--- config.mk ---
export PLATFORM = asap7
export DESIGN_NAME = pc_sequencer_flat
export DESIGN_NICKNAME = d
export VERILOG_FILES = /design/src/rtl/pc_sequencer_if.sv /design/src/rtl/pc_sequencer.sv /design/src/flat_wrapper.sv
export SDC_FILE = /design/constraint.sdc
export NUM_CORES = 1
export LEC_CHECK = 0
export BUFFER_PORTS_ARGS = -buffer_cell BUFx3_ASAP7_75t_R
export CORE_MARGIN = 1
export CORE_UTILIZATION = 56
export CORNER = TC
export CTS_BUF_LIST = BUFx8_ASAP7_75t_R
export CTS_CLUSTER_DIAMETER = 20
export DETAILED_ROUTE_END_ITERATION = 10
export GPL_ROUTABILITY_DRIVEN = 0
export PLACE_DENSITY = 0.78
export SLEW_MARGIN = 20
export SYNTH_ARGS = -nofsm -noshare
export SYNTH_HDL_FRONTEND = slang
export SYNTH_SLANG_ARGS = --single-unit
--- constraint.sdc ---
# times in ps, capacitances in fF
create_clock -name clk -period 465 [get_ports clk]
set_clock_uncertainty 20 [all_clocks]
set_input_delay 0 -clock clk [delete_from_list [all_inputs] [get_ports clk]]
set_output_delay 0 -clock clk [all_outputs]
set_load 5 [all_outputs]
--- src/rtl/pc_sequencer_if.sv ---
// Request/status bundle between an instruction-fetch controller and pc_sequencer.
// The master drives the control requests; the slave (the sequencer) returns PC and status.
interface pc_sequencer_if #(
  parameter int ADDR_W = 16,
  parameter int OFF_W  = 9
);
  logic              stall;
  logic              branch;
  logic [2:0]        cond;
  logic              Z;
  logic              N;
  logic              V;
  logic [OFF_W-1:0]  offset;
  logic              jr;
  logic              call;
  logic              ret;
  logic [ADDR_W-1:0] tgt;
  logic              halt;
  logic [ADDR_W-1:0] PC;
  logic              taken;
  logic              halted;
  logic              ras_full;
  logic              ras_empty;
  logic              ras_err;

  modport master (
    output stall, branch, cond, Z, N, V, offset, jr, call, ret, tgt, halt,
    input  PC, taken, halted, ras_full, ras_empty, ras_err
  );

  modport slave (
    input  stall, branch, cond, Z, N, V, offset, jr, call, ret, tgt, halt,
    output PC, taken, halted, ras_full, ras_empty, ras_err
  );
endinterface

--- src/rtl/pc_sequencer.sv ---
// Program-counter sequencer: sequential fetch, conditional PC-relative branches,
// register jumps, call/return through a small return-address stack, and a sticky halt.
module pc_sequencer #(
  parameter int ADDR_W    = 16,
  parameter int OFF_W     = 9,
  parameter int STEP      = 2,
  parameter int RESET_VEC = 0,
  parameter int RAS_DEPTH = 4
) (
  input  logic               clk,
  input  logic               rst,
  pc_sequencer_if.slave      bus
);
  localparam int PTR_W = $clog2(RAS_DEPTH);
  localparam int CNT_W = PTR_W + 1;

  typedef enum logic {RUN, HALTED} state_t;

  state_t              state_q, state_d;
  logic [ADDR_W-1:0]   pc_q, pc_d;
  logic [CNT_W-1:0]    count_q, count_d;
  logic                taken_q, taken_d;
  logic                err_q, err_d;
  logic                push_en;
  logic [ADDR_W-1:0]   ras_q [RAS_DEPTH];

  logic [ADDR_W-1:0]   seq_pc;
  logic [ADDR_W-1:0]   br_pc;
  logic [ADDR_W-1:0]   off_ext;
  logic [ADDR_W-1:0]   top_pc;
  logic                cond_true;
  logic                stack_empty;
  logic                stack_full;

  assign stack_empty = (count_q == '0);
  assign stack_full  = (count_q == CNT_W'(RAS_DEPTH));

  // Offset counts instruction words; shift by one to get a byte displacement.
  assign off_ext = {{(ADDR_W-OFF_W){bus.offset[OFF_W-1]}}, bus.offset};
  assign seq_pc  = pc_q + ADDR_W'(STEP);
  assign br_pc   = seq_pc + (off_ext << 1);
  assign top_pc  = ras_q[PTR_W'(count_q - CNT_W'(1))];

  always_comb begin
    cond_true = 1'b0;
    case (bus.cond)
      3'b000: cond_true = ~bus.Z;
      3'b001: cond_true = bus.Z;
      3'b010: cond_true = ~bus.Z & ~bus.N;
      3'b011: cond_true = bus.N;
      3'b100: cond_true = bus.Z | ~bus.N;
      3'b101: cond_true = bus.N | bus.Z;
      3'b110: cond_true = bus.V;
      default: cond_true = 1'b1;
    endcase
  end

  always_comb begin
    state_d = state_q;
    pc_d    = pc_q;
    count_d = count_q;
    taken_d = 1'b0;
    err_d   = 1'b0;
    push_en = 1'b0;
    if (state_q == HALTED || bus.stall) begin
      // hold everything; taken/err fall back to 0
    end else if (bus.halt) begin
      state_d = HALTED;
    end else if (bus.ret) begin
      if (!stack_empty) begin
        pc_d    = top_pc;
        count_d = count_q - CNT_W'(1);
        taken_d = 1'b1;
      end else begin
        pc_d  = seq_pc;
        err_d = 1'b1;
      end
    end else if (bus.call) begin
      pc_d    = bus.tgt;
      taken_d = 1'b1;
      if (!stack_full) begin
        push_en = 1'b1;
        count_d = count_q + CNT_W'(1);
      end else begin
        err_d = 1'b1;
      end
    end else if (bus.jr) begin
      pc_d    = bus.tgt;
      taken_d = 1'b1;
    end else if (bus.branch && cond_true) begin
      pc_d    = br_pc;
      taken_d = 1'b1;
    end else begin
      pc_d = seq_pc;
    end
  end

  always_ff @(posedge clk) begin
    if (rst) begin
      state_q <= RUN;
      pc_q    <= ADDR_W'(RESET_VEC);
      count_q <= '0;
      taken_q <= 1'b0;
      err_q   <= 1'b0;
    end else begin
      state_q <= state_d;
      pc_q    <= pc_d;
      count_q <= count_d;
      taken_q <= taken_d;
      err_q   <= err_d;
      if (push_en) begin
        ras_q[PTR_W'(count_q)] <= seq_pc;
      end
    end
  end

  assign bus.PC        = pc_q;
  assign bus.taken     = taken_q;
  assign bus.halted    = (state_q == HALTED);
  assign bus.ras_full  = stack_full;
  assign bus.ras_empty = stack_empty;
  assign bus.ras_err   = err_q;
endmodule

--- src/flat_wrapper.sv ---
// flat-port wrapper written by rule: the top's interface ports become plain ports
module pc_sequencer_flat 
#(
  parameter int ADDR_W    = 16,
  parameter int OFF_W     = 9,
  parameter int STEP      = 2,
  parameter int RESET_VEC = 0,
  parameter int RAS_DEPTH = 4
)
  (clk, rst, bus_stall, bus_branch, bus_cond, bus_Z, bus_N, bus_V, bus_offset, bus_jr, bus_call, bus_ret, bus_tgt, bus_halt, bus_PC, bus_taken, bus_halted, bus_ras_full, bus_ras_empty, bus_ras_err);
  pc_sequencer_if #(.ADDR_W(ADDR_W), .OFF_W(OFF_W)) bus_i ();
  input  logic clk;
  input  logic rst;
  input wire logic [$bits(bus_i.stall)-1:0] bus_stall;
  input wire logic [$bits(bus_i.branch)-1:0] bus_branch;
  input wire logic [$bits(bus_i.cond)-1:0] bus_cond;
  input wire logic [$bits(bus_i.Z)-1:0] bus_Z;
  input wire logic [$bits(bus_i.N)-1:0] bus_N;
  input wire logic [$bits(bus_i.V)-1:0] bus_V;
  input wire logic [$bits(bus_i.offset)-1:0] bus_offset;
  input wire logic [$bits(bus_i.jr)-1:0] bus_jr;
  input wire logic [$bits(bus_i.call)-1:0] bus_call;
  input wire logic [$bits(bus_i.ret)-1:0] bus_ret;
  input wire logic [$bits(bus_i.tgt)-1:0] bus_tgt;
  input wire logic [$bits(bus_i.halt)-1:0] bus_halt;
  output wire logic [$bits(bus_i.PC)-1:0] bus_PC;
  output wire logic [$bits(bus_i.taken)-1:0] bus_taken;
  output wire logic [$bits(bus_i.halted)-1:0] bus_halted;
  output wire logic [$bits(bus_i.ras_full)-1:0] bus_ras_full;
  output wire logic [$bits(bus_i.ras_empty)-1:0] bus_ras_empty;
  output wire logic [$bits(bus_i.ras_err)-1:0] bus_ras_err;
  assign bus_i.stall = bus_stall;
  assign bus_i.branch = bus_branch;
  assign bus_i.cond = bus_cond;
  assign bus_i.Z = bus_Z;
  assign bus_i.N = bus_N;
  assign bus_i.V = bus_V;
  assign bus_i.offset = bus_offset;
  assign bus_i.jr = bus_jr;
  assign bus_i.call = bus_call;
  assign bus_i.ret = bus_ret;
  assign bus_i.tgt = bus_tgt;
  assign bus_i.halt = bus_halt;
  assign bus_PC = bus_i.PC;
  assign bus_taken = bus_i.taken;
  assign bus_halted = bus_i.halted;
  assign bus_ras_full = bus_i.ras_full;
  assign bus_ras_empty = bus_i.ras_empty;
  assign bus_ras_err = bus_i.ras_err;
  pc_sequencer #(.ADDR_W(ADDR_W), .OFF_W(OFF_W), .STEP(STEP), .RESET_VEC(RESET_VEC), .RAS_DEPTH(RAS_DEPTH)) u_core (.clk(clk), .rst(rst), .bus(bus_i));
endmodule
--- asap7_excerpts/config.mk ---
# From asap7/config.mk (excerpt)
# A value set with ?= is a default, which the design's own settings replace.
export DONT_USE_CELLS          = *x1p*_ASAP7* *xp*_ASAP7*
export DONT_USE_CELLS          += SDF* ICG*
export PLACE_DENSITY ?= 0.60
export MIN_ROUTING_LAYER       ?= M2
export MIN_CLK_ROUTING_LAYER   ?= M4
export MAX_ROUTING_LAYER       ?= M7
--- asap7_excerpts/tech.lef ---
# From asap7/lef/asap7_tech_1x_201209.lef (excerpt)
LAYER M2
  TYPE ROUTING ;
  DIRECTION HORIZONTAL ;
  WIDTH 0.018 ;
  PITCH 0.045 0.036 ;
END M2
LAYER M3
  TYPE ROUTING ;
  DIRECTION VERTICAL ;
  PITCH 0.036 ;
  WIDTH 0.018 ;
END M3
LAYER M4
  TYPE ROUTING ;
  DIRECTION HORIZONTAL ;
  PITCH 0.048 ;
  WIDTH 0.024 ;
END M4
LAYER M5
  TYPE ROUTING ;
  DIRECTION VERTICAL ;
  PITCH 0.048 ;
  WIDTH 0.024 ;
END M5
LAYER M6
  TYPE ROUTING ;
  DIRECTION HORIZONTAL ;
  PITCH 0.064 ;
  WIDTH 0.032 ;
END M6
LAYER M7
  TYPE ROUTING ;
  DIRECTION VERTICAL ;
  PITCH 0.064 ;
  WIDTH 0.032 ;
  TYPE ROUTING ;
  DIRECTION VERTICAL ;
END M7
# From asap7/lef/asap7sc7p5t_28_R_1x_220121a.lef (excerpt)
SITE asap7sc7p5t
  CLASS CORE ;
  SIZE 0.054 BY 0.270 ;
END asap7sc7p5t
--- asap7_excerpts/setRC.tcl ---
# From asap7/setRC.tcl (excerpt)
# kohm/um and fF/um, for estimates until the routed wires are extracted.
set_layer_rc -layer M2 -resistance 4.62311E-02 -capacitance 1.84542E-01
set_layer_rc -layer M3 -resistance 3.63251E-02 -capacitance 1.53955E-01
set_layer_rc -layer M4 -resistance 2.03083E-02 -capacitance 1.89434E-01
set_layer_rc -layer M5 -resistance 1.93005E-02 -capacitance 1.71593E-01
set_layer_rc -layer M6 -resistance 1.18619E-02 -capacitance 1.76146E-01
set_layer_rc -layer M7 -resistance 1.25311E-02 -capacitance 1.47030E-01
set_wire_rc -signal -resistance 3.23151E-02 -capacitance 1.73323E-01
set_wire_rc -clock -resistance 5.13971E-02 -capacitance 1.44549E-01
--- asap7_excerpts/cells.lib ---
/* Excerpt of the cell library that the flow read, with its values unchanged. It holds, for a
   selection of cell families, the type with the most instances after synthesis of run 1. It also
   covers part of the worst setup path after layout of run 1. Delay tables are given for some arcs
   of that path. Of an arc's conditions, only those that set its delay on the path are kept. The
   other tables are samples, cut to their first index points. Units and nominal conditions, the same
   in each file, are given once. Everything else is left out. */
/* asap7/lib/NLDM/asap7sc7p5t_AO_RVT_TT_nldm_211120.lib.gz */
library (asap7sc7p5t_AO_RVT_TT_nldm_211120) {
  delay_model : table_lookup;
  capacitive_load_unit (1,ff);
  leakage_power_unit : "1pW";
  time_unit : "1ps";
  voltage_unit : "1V";
  nom_temperature : 25;
  nom_voltage : 0.7;
  operating_conditions (PVT_0P7V_25C) {
    process : 1;
    temperature : 25;
    voltage : 0.7;
  }
  power_lut_template (power_template_7x7_x1) {
    variable_1 : input_transition_time;
    variable_2 : total_output_net_capacitance;
  }
  cell (AO21x1_ASAP7_75t_R) {
    area : 0.08748;
    leakage_power () {
      value : 121.333;
    }
    pin (Y) {
      direction : output;
      function : "(A1 * A2) + (B)";
      internal_power () {
        related_pin : "B";
        when : "(!A1 * !A2)";
        rise_power (power_template_7x7_x1) {
          index_1 ("5, 10");
          index_2 ("0.72, 1.44");
          values ( \
            "0.101072, 0.105126", \
            "0.096912, 0.100737" \
          );
        }
      }
    }
    pin (A1) {
      direction : input;
      capacitance : 0.556025;
    }
    pin (A2) {
      direction : input;
      capacitance : 0.57002;
    }
    pin (B) {
      direction : input;
      capacitance : 0.570737;
    }
  }
}
/* asap7/lib/NLDM/asap7sc7p5t_INVBUF_RVT_TT_nldm_220122.lib.gz */
library (asap7sc7p5t_INVBUF_RVT_TT_nldm_211120) {
  cell (INVx1_ASAP7_75t_R) {
    area : 0.04374;
    leakage_power () {
      value : 51.1588;
    }
    pin (Y) {
      direction : output;
      function : "!A";
    }
    pin (A) {
      direction : input;
      capacitance : 0.619928;
    }
  }
}
/* asap7/lib/NLDM/asap7sc7p5t_OA_RVT_TT_nldm_211120.lib.gz */
library (asap7sc7p5t_OA_RVT_TT_nldm_211120) {
  lu_table_template (delay_template_7x7_x1) {
    variable_1 : input_net_transition;
    variable_2 : total_output_net_capacitance;
  }
  cell (OA211x2_ASAP7_75t_R) {
    area : 0.11664;
    pin (Y) {
      direction : output;
      function : "(A1 * B * C) + (A2 * B * C)";
      timing () {
        related_pin : "C";
        timing_sense : positive_unate;
        timing_type : combinational;
        when : "(A1 * !A2 * B)";
        cell_rise (delay_template_7x7_x1) {
          index_1 ("5, 10, 20, 40, 80, 160, 320");
          index_2 ("1.44, 2.88, 5.76, 11.52, 23.04, 46.08, 92.16");
          values ( \
            "27.2437, 31.3882, 38.2983, 50.5156, 73.6664, 119.301, 210.298", \
            "28.2983, 32.4518, 39.37, 51.6055, 74.7399, 120.387, 211.38", \
            "30.1584, 34.3029, 41.2192, 53.4413, 76.5944, 122.238, 213.232", \
            "33.4002, 37.5604, 44.5144, 56.7526, 79.9123, 125.55, 216.543", \
            "38.5294, 42.7933, 49.8346, 62.2113, 85.4581, 131.087, 222.085", \
            "45.4182, 49.867, 57.1032, 69.62, 92.9274, 138.727, 229.762", \
            "53.3619, 58.2769, 65.7964, 78.5854, 102.041, 147.791, 239.04" \
          );
        }
      }
    }
    pin (A1) {
      direction : input;
      capacitance : 0.488092;
    }
    pin (A2) {
      direction : input;
      capacitance : 0.516908;
    }
    pin (B) {
      direction : input;
      capacitance : 0.393812;
    }
    pin (C) {
      direction : input;
      capacitance : 0.404454;
    }
  }
}
/* asap7/lib/NLDM/asap7sc7p5t_SEQ_RVT_TT_nldm_220123.lib */
library (asap7sc7p5t_SEQ_RVT_TT_nldm_220123) {
  lu_table_template (delay_template_7x7) {
    variable_1 : input_net_transition;
    variable_2 : total_output_net_capacitance;
  }
  power_lut_template (passive_power_template_7x1) {
    variable_1 : input_transition_time;
  }
  cell (DFFHQNx1_ASAP7_75t_R) {
    area : 0.2916;
    leakage_power () {
      value : 229.737;
    }
    pin (QN) {
      direction : output;
      function : "IQN";
      timing () {
        related_pin : "CLK";
        timing_sense : non_unate;
        timing_type : rising_edge;
        cell_fall (delay_template_7x7) {
          index_1 ("5, 10, 20, 40, 80, 160, 320");
          index_2 ("0.72, 1.44, 2.88, 5.76, 11.52, 23.04, 46.08");
          values ( \
            "45.3965, 50.6291, 58.9449, 71.3712, 92.0028, 130.155, 205.035", \
            "47.1353, 52.3665, 60.6831, 73.1098, 93.7363, 131.906, 206.78", \
            "50.4067, 55.6394, 63.9543, 76.3841, 97.0178, 135.181, 210.049", \
            "56.0443, 61.2689, 69.5821, 82.014, 102.663, 140.816, 215.688", \
            "63.7522, 69.0054, 77.3232, 89.7627, 110.403, 148.556, 223.446", \
            "74.2208, 79.4393, 87.7537, 100.194, 120.85, 159.017, 233.905", \
            "88.24, 93.4425, 101.744, 114.199, 134.848, 173.039, 247.907" \
          );
        }
      }
    }
    pin (CLK) {
      direction : input;
      capacitance : 0.474736;
      internal_power () {
        when : "(!D * !QN)";
        fall_power (passive_power_template_7x1) {
          index_1 ("5, 10");
          values ( \
            "0.573837, 0.570405" \
          );
        }
      }
    }
    pin (D) {
      direction : input;
      capacitance : 0.558822;
    }
    ff (IQN,IQNN) {
      clocked_on : "CLK";
      next_state : "!D";
    }
  }
}
/* asap7/lib/NLDM/asap7sc7p5t_SIMPLE_RVT_TT_nldm_211120.lib.gz */
library (asap7sc7p5t_SIMPLE_RVT_TT_nldm_211120) {
  lu_table_template (delay_template_7x7_x1) {
    variable_1 : input_net_transition;
    variable_2 : total_output_net_capacitance;
  }
  cell (NAND2x1_ASAP7_75t_R) {
    area : 0.08748;
    leakage_power () {
      value : 91.2355;
    }
    pin (Y) {
      direction : output;
      function : "(!A) + (!B)";
    }
    pin (A) {
      direction : input;
      capacitance : 0.990183;
    }
    pin (B) {
      direction : input;
      capacitance : 0.990331;
    }
  }
  cell (XNOR2x1_ASAP7_75t_R) {
    area : 0.17496;
    pin (Y) {
      direction : output;
      function : "(A * B) + (!A * !B)";
      timing () {
        related_pin : "B";
        timing_sense : positive_unate;
        timing_type : combinational;
        when : "A";
        cell_fall (delay_template_7x7_x1) {
          index_1 ("5, 10, 20, 40, 80, 160, 320");
          index_2 ("0.72, 1.44, 2.88, 5.76, 11.52, 23.04, 46.08");
          values ( \
            "17.3507, 19.8004, 24.2503, 32.6754, 49.1452, 81.8777, 147.213", \
            "19.1761, 21.5968, 26.0556, 34.4887, 50.9703, 83.7253, 149.04", \
            "22.696, 25.1206, 29.5674, 38.0097, 54.4997, 87.2699, 152.594", \
            "28.4958, 30.9651, 35.5032, 43.9435, 60.4816, 93.2513, 158.608", \
            "36.5114, 39.0664, 43.6352, 52.0927, 68.6626, 101.473, 166.807", \
            "47.3347, 50.1134, 54.8961, 63.4127, 79.9219, 112.735, 178.112", \
            "62.1633, 65.3265, 70.4781, 79.2042, 95.6688, 128.389, 193.74" \
          );
        }
      }
    }
    pin (A) {
      direction : input;
      capacitance : 1.51956;
    }
    pin (B) {
      direction : input;
      capacitance : 1.51635;
    }
  }
}
Yosys cells after proc, flatten, opt, wreduce, memory -nomap -nowiden
Memories as Yosys holds them, arrays and structs flattened.
Cells that the tools add are included.
- input bits: 39
- output and inout bits: 21
- memories kept: 1
- memory bits (writable): 64
- bits in latches: 0
- memory bits (read-only): 0
- bits in registers: 22
- logic and storage cells: 62
- multiply operators: 0
- shift operators: 0
- equal/unequal tests: 9
- order comparisons: 0
- multiplexer cells: 27
- $add $sub $neg: 4
- div/mod/pow operators: 0
- bitwise operators: 7
- reductions and logical operators: 9
- memories (memory ; depth ; bits a word ; rd ports ; clocked after memory_dff ; write ports ; line ; RTL):
    u_core.ras_q ; 4 ; 16 ; 1 ; 0 ; 1 ; pc_sequencer.sv:25 ; logic [ADDR_W-1:0] ras_q [RAS_DEPTH];
- operators by type and width (operator ; count):
    16-bit two-way mux ; 5
    1-bit two-way mux ; 17
    16-bit adder ; 1
    16-bit by 2-bit adder with 16-bit output, second input constant ; 1
    3-bit == test, second input constant ; 4
    3-bit two-way mux ; 4
    1-bit one-hot mux with 7 select lines ; 1
    3-bit by 2-bit == test with 1-bit output, second input constant ; 2
    3-bit logical NOT ; 2
    5-bit AND reduction ; 1
    2-bit != test, second input constant ; 2
    1-bit inverter ; 4
    2-bit AND reduction ; 2
    3-bit by 1-bit adder with 3-bit output, second input constant ; 1
    3-bit by 1-bit == test with 1-bit output, second input constant ; 1
    3-bit OR reduction ; 1
    3-bit by 1-bit subtractor with 3-bit output, second input constant ; 1
    1-bit OR ; 2
    2-bit nonzero test ; 1
    1-bit AND ; 1
    1-bit logical AND ; 1
    1-bit logical OR ; 1

Longest topological paths before layout
Gate-level depths: netlist of run 1.
- word-level depth: 9
- mapped depth: 14
- gate-level depth less buffers: 13

Least setup slack after synthesis of run 1
OpenSTA, ideal clock, no wires.
- path type: reg-to-reg
- start point: reg u_core.pc_q[1] (netlist: u_core.bus.PC[1])
- end point: reg u_core.pc_q[14] (netlist: u_core.bus.PC[14])
- period minus slack after synthesis: 520.4 ps
- path slack: -55.4 ps
- required time: 439.3 ps
- data arrival time: 494.7 ps
- setup time: 5.7 ps
- path buffers: 1
- cell stages (with the launch flop): 15
- cells stage by stage: DFFHQNx1 -> BUFx2 -> XOR2x2 -> INVx1 -> FAx1 -> FAx1 -> OR2x2 -> AOI221x1 -> AOI21x1 -> AO221x1 -> AND2x2 -> OR5x1 -> AND4x1 -> OR4x1 -> OA21x2
- longest elaborated chain between the ends: 6
- elaborated cells on any way between the ends: 7
- those cells by class: 2 x add/sub; 5 x mux
- ends and longest elaborated chain (element ; line ; RTL):
    start: declaration ; pc_sequencer.sv:20 ; logic [ADDR_W-1:0] pc_q, pc_d;
    start signal: assignment ; pc_sequencer.sv:101 ; pc_q <= ADDR_W'(RESET_VEC);
    start signal: assignment ; pc_sequencer.sv:107 ; pc_q <= pc_d;
    16-bit by 2-bit adder with 16-bit output (*) ; pc_sequencer.sv:40 ; assign seq_pc = pc_q + ADDR_W'(STEP);
    16-bit adder ; pc_sequencer.sv:41 ; assign br_pc = seq_pc + (off_ext << 1);
    16-bit two-way mux ; pc_sequencer.sv:90 ; end else if (bus.branch && cond_true) begin
    16-bit two-way mux ; pc_sequencer.sv:87 ; end else if (bus.jr) begin
    16-bit two-way mux ; pc_sequencer.sv:78 ; end else if (bus.call) begin
    16-bit two-way mux (*) ; pc_sequencer.sv:69 ; end else if (bus.ret) begin
Every way passes the cells marked *; elsewhere a longest branch is shown, timed or not.
A chain may end at the register's enable or synchronous reset.

Worst setup path in the final report of run 1
- start point: reg u_core.pc_q[1] (netlist: u_core.bus.PC[1])
- end point: reg u_core.pc_q[15] (netlist: u_core.bus.PC[15])
Same word-level chain as after synthesis.

The excerpt's cells in the synthesized netlist of run 1
- cells by type (cell ; count ; area of all instances (µm²)):
    DFFHQNx1 ; 86 ; 25.078
    INVx1 ; 80 ; 3.499
    AO21x1 ; 70 ; 6.124
    NAND2x1 ; 65 ; 5.686
    OA211x2 ; 53 ; 6.182
    XNOR2x1 ; 1 ; 0.175
    other types (33) ; 337 ; 35.152
    total ; 692 ; 81.896

Cell delays on the worst setup path of the routed design of run 1
Extracted parasitics: loads include the wires, and delays are computed at the effective capacitance, not at the whole load.
- path type: reg-to-reg
- clock arrival at the launching flip-flop: 54.8 ps
- arcs (cell ; arc ; transitions ; input wire delay (ps) ; input transition (ps) ; fanout ; load capacitance (fF) ; cell delay (ps)):
    DFFHQNx1 ; CLK to QN ; rise to fall ; 0.0 ; 16.9 ; 2 ; 2.63 ; 61.4
    BUFx6f ; A to Y ; fall to fall ; 0.2 ; 33.7 ; 6 ; 5.29 ; 27.1
    OR5x1 ; B to Y ; fall to fall ; 0.7 ; 12.0 ; 4 ; 3.09 ; 54.2
    OR5x1 ; D to Y ; fall to fall ; 0.4 ; 34.0 ; 4 ; 3.93 ; 66.1
    OR4x1 ; A to Y ; fall to fall ; 0.6 ; 40.5 ; 2 ; 2.45 ; 49.2
    XNOR2x1 ; B to Y ; fall to fall ; 0.3 ; 27.3 ; 2 ; 1.43 ; 27.2
    OR5x1 ; B to Y ; fall to fall ; 0.1 ; 17.2 ; 2 ; 2.04 ; 50.3
    NAND2x1 ; B to Y ; fall to rise ; 0.2 ; 27.2 ; 1 ; 0.88 ; 15.8
    OA211x2 ; C to Y ; rise to rise ; 0.1 ; 16.8 ; 1 ; 0.59 ; 27.1
    OA21x2 ; A1 to Y ; rise to rise ; 0.0 ; 12.4 ; 1 ; 1.60 ; 23.7
    XOR2x1 ; A to Y ; rise to rise ; 0.1 ; 13.5 ; 1 ; 0.65 ; 19.7
    AO21x2 ; A1 to Y ; rise to rise ; 0.0 ; 15.0 ; 1 ; 0.62 ; 20.5
- data arrival time: 500.0 ps
- required time: 488.6 ps
- path slack: -11.5 ps

==> results_dict.tcl, run 1 <==
set metrics [dict create \
    status "complete, but fails checks" \
    violations "negative setup slack" \
    ant_nets 0 \
    vias 6630 \
    grt_pass1_vias 6244 \
    utilization_pct 67.8 \
    port_buffers 59 \
    synth.most_common_cell "DFFHQNx1" \
    netlist.top_cell.by_area "DFFHQNx1" \
    syn-cell-area_um2 81.9 \
    crit_fanout 6 \
    layout-drive-gt1-share_pct 43.1 \
    yosys-top-cells-area "DFFHQNx1, OA211x2, AO21x1, NAND2x1, OA21x2" \
    syn-instance-count 692 \
    ios 60 \
    clockBufferDepth 2 \
    crit_arrival_ps 500 \
    setup_viol 5 \
    p_per_area_nw_per_um2 6420 \
    insertion_delay_ps 55 \
    rsz0062_at_grt "true" \
    ys_ff_latch 86 \
    fp.dieW_um 14.1 \
    cts_buffers 9 \
    die_y_um 14.1 \
    vias_per_cell 7.29 \
    start_util_pct 57.2 \
    hold_viol 0 \
    grt_max_degree 38 \
    r2r_start "u_core.bus.PC[1]" \
    critPathKind "flip-flop to flip-flop" \
    r2r-end "u_core.bus.PC[15]" \
    routedLengthm2_um 640 \
    avgRoutedWirePerCell_um 2.02 \
    period_minus_slack_ps 476 \
    syn_to_final_growth_pct 18.4 \
    max_slew.worst_pin.slew_ps 131 \
    m4_length_um 187 \
    syn_avg_cell_area_um2 0.118 \
    power.leakage_nw 94.5 \
    p_clk_share_pct 25.4 \
    num_antenna_cells 0 \
    drt-total-wl_mm 1.84 \
    fin_setup_tns_ps -29.3 \
    r2r_cells 11 \
    combPwrFrac_pct 29.9 \
    clkTransAtPathRegs_ps 17 \
    layout_setup_ws_ps -11.5 \
    die_area_um2 199 \
    async_reset_ff_share_pct 0 \
    cts_root_buf "BUFx8" \
    cap_viol_max_count 0 \
    dp.final_hpwl_mm 1.29 \
    end_kind "flip-flop" \
    slew_headroom_pct 59.1 \
    cts_tree "done" \
    num_rows 44 \
    clock_sinks 86 \
    p_sw_w 0.000183 \
    htree_levels 3 \
    drtIter0Drc 173 \
    dr_wl_m3_um 960 \
    ys_warn_count 1 \
    synth_seq_area_share_pct 30.6 \
    r2r_slack_ps -11 \
    holdWs_ps 3.49 \
    hold_class "primary input to flip-flop" \
    cp-start-kind "flip-flop" \
    overflow 0 \
    nets 858 \
    synth_top_area_share_pct 30.6 \
    cp.required_ps 489 \
    drv_slew 0 \
    period_share_pct 102 \
    total_power_w 0.000623 \
    grt_usage_pct 11.6 \
    synth_nets 733 \
    p_sw_share_pct 29.4 \
    drc 0 \
    crit_start "u_core.bus.PC[1]" \
    core_um2 143 \
    ys.flop_type "DFFHQNx1" \
    ys_types 39 \
    fmax_mhz 2100 \
    grt_pass1_wl_mm 2.94 \
    drt_first_pass_iters 4 \
    p_int_w 0.000440 \
    endpoint "u_core.bus.PC[15]" \
    pwr-share-seq_pct 44.7 \
    netlist_top_cells_count "DFFHQNx1, INVx1, AO21x1" \
    ir_drop_mv 2.01 \
]
==> area by class of cell <==
type | count | area, um2
fill | 730 | 46.1
tap | 88 | 2.57
multi-input combinational | 482 | 50.1
clock buffer | 10 | 1.75
inverter | 80 | 3.53
sequential | 86 | 25.1
timing repair buffer | 158 | 13.5
clock inverter | 6 | 0.452
==> power by group through the flow <==
stage / Clock [W] / Sequential, W / Combinational, W
6_report: 0.000158 / 0.000278 / 0.000186
5_1_grt: 0.000167 / 0.000279 / 0.000194
4_1_cts: 0.000160 / 0.000278 / 0.000184
3_5_place_dp: 0 / 0.000286 / 0.000176
3_3_place_gp: 0 / 0.000285 / 0.000174
2_1_floorplan: 0 / 0.000284 / 0.000140
==> registers in the layout (all words and copies together), names as in the netlist <==
signal / flops
u_core.bus.halted: 1
u_core.bus.PC: 16
u_core.count_q: 3
u_core.bus.taken: 1
u_core.ras_q: 64
u_core.bus.ras_err: 1
==> worst min-delay path by stage <==
stage,end,start,cells past startpoint
2_1_floorplan,u_core.bus.taken,rst,2
3_3_place_gp,u_core.bus.taken,rst,3
3_5_place_dp,u_core.bus.taken,rst,3
4_1_cts,u_core.bus.PC[12],bus_tgt[12],5
5_1_grt,u_core.bus.PC[2],bus_tgt[2],5
6_report,u_core.bus.PC[8],bus_tgt[8],6
==> logic make-up (layout without fill, tap and decap cells) <==
kind of cell               Yosys count  in the layout  synth area share, %
and+or+nand+nor                    227            227                 25.1
AOI/OAI and AO/OA                  218            218                 28.8
buffers and inverters              124            254                 8.21
DFF                                 86             86                 30.6
xor gates and xnor gates            32             32                 6.30
adders and majority gates            5              5                0.979
==> layer usage <==
layer  global-route usage [%]  vias to the layer above  part of all wire, %
M7                          0                        -                    0
M6                          0                        0                    0
M5                       3.21                        0                  2.9
M4                       3.16                       61                   10
M3                       25.2                      385                   52
M2                       24.6                     3572                   35
M1                          -                     2612                    -
==> cell usage in the layout, fill, tap and decap left out, drive strengths merged <==
| cell type | instances |
|---|---|
| BUF | 168 |
| DFFHQN | 86 |
| INV | 86 |
| AO21 | 71 |
| NAND2 | 65 |
| OA211 | 53 |
| NOR2 | 52 |
| OA21 | 50 |
| OR3 | 32 |
| XNOR2 | 29 |
| AND2 | 21 |
| AND3 | 19 |
| OR2 | 16 |
| OAI21 | 10 |
| AOI21 | 9 |
| AO221 | 9 |
| OR5 | 7 |
| OR4 | 5 |
| AO32 | 5 |
| AND4 | 5 |
| NOR3 | 3 |
| MAJ | 3 |
| AOI211 | 3 |
| XOR2 | 3 |
| FA | 2 |
| AOI221 | 1 |
| OA22 | 1 |
| OA33 | 1 |
| AO22 | 1 |
| AO211 | 1 |
| AO31 | 1 |
| AOI22 | 1 |
| AND5 | 1 |
| OA31 | 1 |
| NAND3 | 1 |
==> stage by stage <==
step | cell area (um2) | setup WS (ps) | cells
after floorplan | 82.0 | -29.1 | 692
after global placement | 90.9 | -4.91 | 843
after detailed placement | 90.9 | -13.2 | 843
after CTS | 96.7 | -10.6 | 907
after global routing | 97.0 | -19.1 | 910
final | 97.0 | -11.5 | 910
==> timing repair <==
item	in CTS	in global routing
setup buffers	6	3
gates resized for setup	1	0
pin swaps	9	28
endpoints found under the setup margin	4	6
endpoints found under the hold margin	18	1
hold buffers	42	1
==> worst max-delay path, stage by stage (launching register included) <==
cell	delay, ps
DFFHQNx1	61
BUFx6f	27
OR5x1	54
OR5x1	66
OR4x1	49
XNOR2x1	27
OR5x1	50
NAND2x1	16
OA211x2	27
OA21x2	24
XOR2x1	20
AO21x2	20
Power figures use the tool's default switching activity.
==> inputs of run 2 (changes only) <==
CORE_UTILIZATION = 54   (was 56)
CTS_BUF_LIST = BUFx16f_ASAP7_75t_R   (was BUFx8_ASAP7_75t_R)
PLACE_DENSITY = 0.75   (was 0.78)
==> run 2 against run 1 <==
Compared with the run above: the flow still finishes with violations (negative setup slack); clock power increased by 47%; global-route usage decreased by 0.83 points; first-iteration DRC count down 31%; sequential power barely moved; utilization fell by 2.7 points; via count is 1.3% lower; clock-buffer cell count fell by 1; die area increased by 3.2%; cell count down 1.8%; fmax fell by 2.3%; sequential share of layout area barely moved; critical path depth rose by 2; critical path type unchanged; largest power group unchanged.
==> results_dict.tcl, run 2 (synthesis results as in run 1) <==
set metrics [dict create \
    final_cell_mix "BUFx3, DFFHQNx1, INVx1" \
    fp.dieW_um 14.3 \
    ant_nets 0 \
    layout_commonest_cell "BUFx3" \
    drc 0 \
    layout_setup_ws_ps -22.7 \
    status "complete, but fails checks" \
    multiInputGateArea_um2 50.1 \
    critPathKind "flip-flop to flip-flop" \
    dp.final_hpwl_mm 1.30 \
    clockBufferDepth 2 \
    ios 60 \
    port_buffers 59 \
    cts_tree "done" \
    hold_viol 0 \
    grt_pass1_wl_mm 2.91 \
    violations "negative setup slack" \
    layout.cells.non_filler 894 \
    syn_to_final_growth_pct 18.3 \
    die_area_um2 205 \
    grt_usage_pct 10.8 \
    r2r_cells 13 \
    fillers 794 \
    core_um2 149 \
    grt_max_degree 43 \
    nets 840 \
    cts_root_buf "BUFx16f" \
    cap_viol_max_count 0 \
    pre_cts_ws_ps -13.7 \
    r2r-end "u_core.bus.PC[14]" \
    largest_reg_flops 64 \
    end_kind "flip-flop" \
    fmax_mhz 2050 \
    cts_buffers 9 \
    cp.required_ps 487 \
    period_share_pct 105 \
    slew_headroom_pct 55.9 \
    drt-total-wl_mm 1.82 \
    period_minus_slack_ps 488 \
    dr_wl_m3_um 935 \
    clkTransAtPathRegs_ps 12 \
    rsz0062_at_grt "true" \
    regArea_um2 25.1 \
    hold_class "primary input to flip-flop" \
    r2r_slack_ps -23 \
    insertion_delay_ps 50 \
    vias 6546 \
    grt_pass1_vias 6197 \
    crit_arrival_ps 510 \
    finalInstanceArea_um2 96.9 \
    num_antenna_cells 0 \
    overflow 0 \
    max_slew.worst_pin.slew_ps 141 \
    r2r_start "u_core.bus.PC[1]" \
    drv_slew 0 \
    min_to "u_core.bus.PC[10]" \
    drt_first_pass_iters 4 \
    crit_fanout 3 \
    m4_length_um 168 \
    clock_sinks 86 \
    total_power_w 0.000694 \
    vias_per_cell 7.32 \
    num_rows 45 \
    p_per_area_nw_per_um2 7170 \
    layout-drive-gt1-share_pct 41.8 \
    setup_viol 4 \
    largest-register "u_core.ras_q" \
    avgRoutedWirePerCell_um 2.03 \
    routedLengthm2_um 676 \
    start_util_pct 55.0 \
    power.leakage_nw 95.3 \
    ir_drop_mv 3.00 \
    drtIter0Drc 120 \
    whs_path_depth 3 \
    highest_layer "M5" \
    worstHoldStart "bus_ret" \
    dpl-instance-area_um2 90.7 \
    utilization_pct 65.1 \
    die_y_um 14.3 \
    dp.cells 844 \
    htree_levels 3 \
    cp-start-kind "flip-flop" \
]
[run 2: what timing repair did]
item,in CTS,in global routing
pin swaps,4,16
hold buffers,26,0
endpoints found under the hold margin,15,0
resized for setup,1,2
setup buffers,4,5
setup endpoints to repair,4,5
[run 2: final cells by class]
cell class / count / area share (%)
clock buffer: 9 / 2.98
timing repair buffer: 140 / 12.5
sequential: 86 / 25.9
tap: 90 / 2.71
inverter: 80 / 3.64
clock inverter: 7 / 0.527
multi-input combinational: 482 / 51.7
[run 2: report_power, final]
group	switching (W)	internal (W)
combinational	0.0000815	0.000100
sequential	0.0000201	0.000260
clock	0.0000936	0.000138
total	0.000195	0.000499
[run 2: how the worst max path moves through the flow]
| stage | start | end | slack (ps) | depth (start not counted) |
|---|---|---|---|---|
| floorplan | u_core.bus.PC[1] | u_core.bus.PC[14] | -29 | 14 |
| global placement | u_core.bus.PC[1] | u_core.bus.PC[15] | -5 | 11 |
| detailed placement | u_core.bus.PC[1] | u_core.bus.PC[14] | -14 | 12 |
| CTS | u_core.bus.PC[1] | u_core.bus.PC[14] | -14 | 13 |
| global route | u_core.bus.PC[1] | u_core.bus.PC[14] | -30 | 13 |
| finish | u_core.bus.PC[1] | u_core.bus.PC[14] | -23 | 13 |
[run 2: worst max-delay path, cell delays in order, from the launching register on]
cell      delay (ps)
DFFHQNx1          59
XOR2x2            44
INVx3             10
FAx1              34
FAx1              35
OR2x2             34
AOI221x1          26
AOI21x1           16
AO221x1           41
AND2x2            26
OR5x1             50
AND4x1            22
OR4x1             36
OA21x2            25
[run 2: routing by layer]
layer | vias up | track usage [%]
M1 | 2577 | -
M7 | - | 0
M3 | 365 | 23.2
M5 | 0 | 2.11
M2 | 3562 | 24.1
M4 | 42 | 2.56
M6 | 0 | 0
[run 2: stage by stage]
step | TNS, ps | hold WS, ps
after global placement | -13.6 | 16.7
after global routing | -75.5 | 1.63
after CTS | -15.1 | 0.268
final | -30.9 | 1.62
after floorplan | -51.0 | -10.6
after detailed placement | -40.5 | 16.6
==> inputs of run 3 (changes only) <==
BUFFER_PORTS_ARGS = -buffer_cell BUFx4_ASAP7_75t_R   (was -buffer_cell BUFx3_ASAP7_75t_R)
GPL_TIMING_DRIVEN = 0   (was unset)
==> run 3 against run 2 <==
Compared with the run above: the flow still finishes with violations (negative setup slack); cell count up 0.67%; via count up 4.0%; final area up 0.99%; critical path depth up 2; combinational power about the same; wire length up 10%; utilization up 0.65 points; fmax down 1.4%; sequential share of layout area down 0.27 points; critical endpoint unchanged; largest cell class unchanged.
==> results_dict.tcl, run 3 (synthesis results as in run 1) <==
set metrics [dict create \
    status "complete, but fails checks" \
    violations "negative setup slack" \
    slew_headroom_pct 75.4 \
    layout-drive-gt1-share_pct 42.5 \
    period_minus_slack_ps 495 \
    hold_class "primary input to flip-flop" \
    cts_root_buf "BUFx16f" \
    port_buffers 57 \
    drc 0 \
    r2r_cells 15 \
    ant_nets 0 \
    drv_slew 0 \
    nets 846 \
    dp.final_hpwl_mm 1.46 \
    cp-start-kind "flip-flop" \
    cts_buffers 9 \
    grt_pass1_wl_mm 3.10 \
    grt_max_degree 16 \
    total_power_w 0.000702 \
    grt_pass1_vias 6202 \
    whs_path_depth 4 \
    cap_viol_max_count 0 \
    fin_setup_tns_ps -81.4 \
    rsz0062_at_grt "true" \
    vias_per_cell 7.56 \
    period_share_pct 106 \
    r2r-end "u_core.bus.PC[14]" \
    m4_length_um 228 \
    syn_to_final_growth_pct 19.5 \
    ios 60 \
    dr_wl_m3_um 998 \
    r2r_start "u_core.bus.PC[1]" \
    hold_viol 0 \
    cts_tree "done" \
    cp.required_ps 487 \
    fmax_mhz 2020 \
    clkTransAtPathRegs_ps 12 \
    core_um2 149 \
    drtIter0Drc 147 \
    endpoint "u_core.bus.PC[14]" \
    drt-total-wl_mm 2.01 \
    r2r_slack_ps -30 \
    grt_usage_pct 11.8 \
    vias 6806 \
    worstHoldStart "bus_tgt[2]" \
    holdWs_ps 2.04 \
    layout_setup_ws_ps -29.7 \
    num_rows 45 \
    clock_sinks 86 \
    critPathKind "flip-flop to flip-flop" \
    layout_commonest_cell "DFFHQNx1" \
    die_y_um 14.3 \
    setup_viol 6 \
    fp.dieW_um 14.3 \
    insertion_delay_ps 51 \
    avgRoutedWirePerCell_um 2.23 \
    overflow 0 \
    crit_arrival_ps 517 \
    clockBufferDepth 2 \
    power.leakage_nw 95.9 \
    largest_reg_flops 64 \
    num_antenna_cells 0 \
    drt_first_pass_iters 4 \
    die_area_um2 205 \
    htree_levels 3 \
    crit_fanout 4 \
    start_util_pct 55.0 \
    final_cell_mix "DFFHQNx1, INVx1, AO21x1" \
    max_slew.worst_pin.slew_ps 78.8 \
    crit_start "u_core.bus.PC[1]" \
    largest-register "u_core.ras_q" \
    end_kind "flip-flop" \
    ir_drop_mv 2.39 \
    routedLengthm2_um 740 \
    p_per_area_nw_per_um2 7170 \
]
[run 3: cell types whose count changed in the layout (fill, tap and decap cells not counted), sizes merged]
cell and change:
BUF +6
[run 3: timing repair]
item	in CTS	in global routing
setup buffers	16	11
hold endpoints to repair	12	0
resized for setup	2	4
endpoints found under the setup margin	10	8
hold buffers	18	0
pin swaps	16	18
[run 3: per-stage QoR]
| step | worst slack, ps | utilization (%) | instance area [um2] | std cells |
|---|---|---|---|---|
| 6_report | -29.7 | 65.7 | 97.9 | 900 |
| 5_1_grt | -40.9 | 65.7 | 97.9 | 900 |
| 4_1_cts | -29.3 | 65.0 | 96.8 | 889 |
| 3_5_place_dp | -62.0 | 60.7 | 90.4 | 839 |
| 3_3_place_gp | -57.7 | 60.7 | 90.4 | 839 |
| 2_1_floorplan | -29.1 | - | 82.0 | 692 |
[run 3: report_power, final]
part	switching (W)	internal, W
sequential	0.0000200	0.000260
clock	0.0000986	0.000140
combinational	0.0000824	0.000100
[run 3: cell type report]
| cell class | count | area, um2 |
|---|---|---|
| buffer | 44 | 3.37 |
| clock buffer | 9 | 2.89 |
| clock inverter | 7 | 0.612 |
| fill | 791 | 51.1 |
| inverter | 80 | 3.53 |
| multi-input combinational | 482 | 50.3 |
| sequential | 86 | 25.1 |
| tap | 90 | 2.62 |
| timing repair buffer | 102 | 9.49 |
[run 3: worst min path at each step]
stage	to	slack, ps
2_1_floorplan	u_core.bus.taken	-11
3_3_place_gp	u_core.bus.taken	21
3_5_place_dp	u_core.bus.taken	22
4_1_cts	u_core.bus.PC[2]	1
5_1_grt	u_core.bus.PC[2]	1
6_report	u_core.bus.PC[2]	2
[run 3: worst max-delay path, cell delays in order, from the launching register on]
cell and delay, ps:
DFFHQNx1 56, BUFx6f 24, XOR2x2 37, INVx3 10, FAx1 21, BUFx3 27
FAx1 21, AND2x2 31, AOI221x1 24, AOI21x1 17, AO221x1 42, AND2x2 25
OR5x1 49, AND4x1 19, OR4x1 36, OA21x2 25
[run 3: layer usage]
metal,share of wire (%),global-route usage (%),vias up
M7,0,0,-
M6,0,0,0
M5,1.8,2.09,0
M4,11,3.58,56
M3,50,24.6,483
M2,37,26.8,3678
M1,-,-,2589
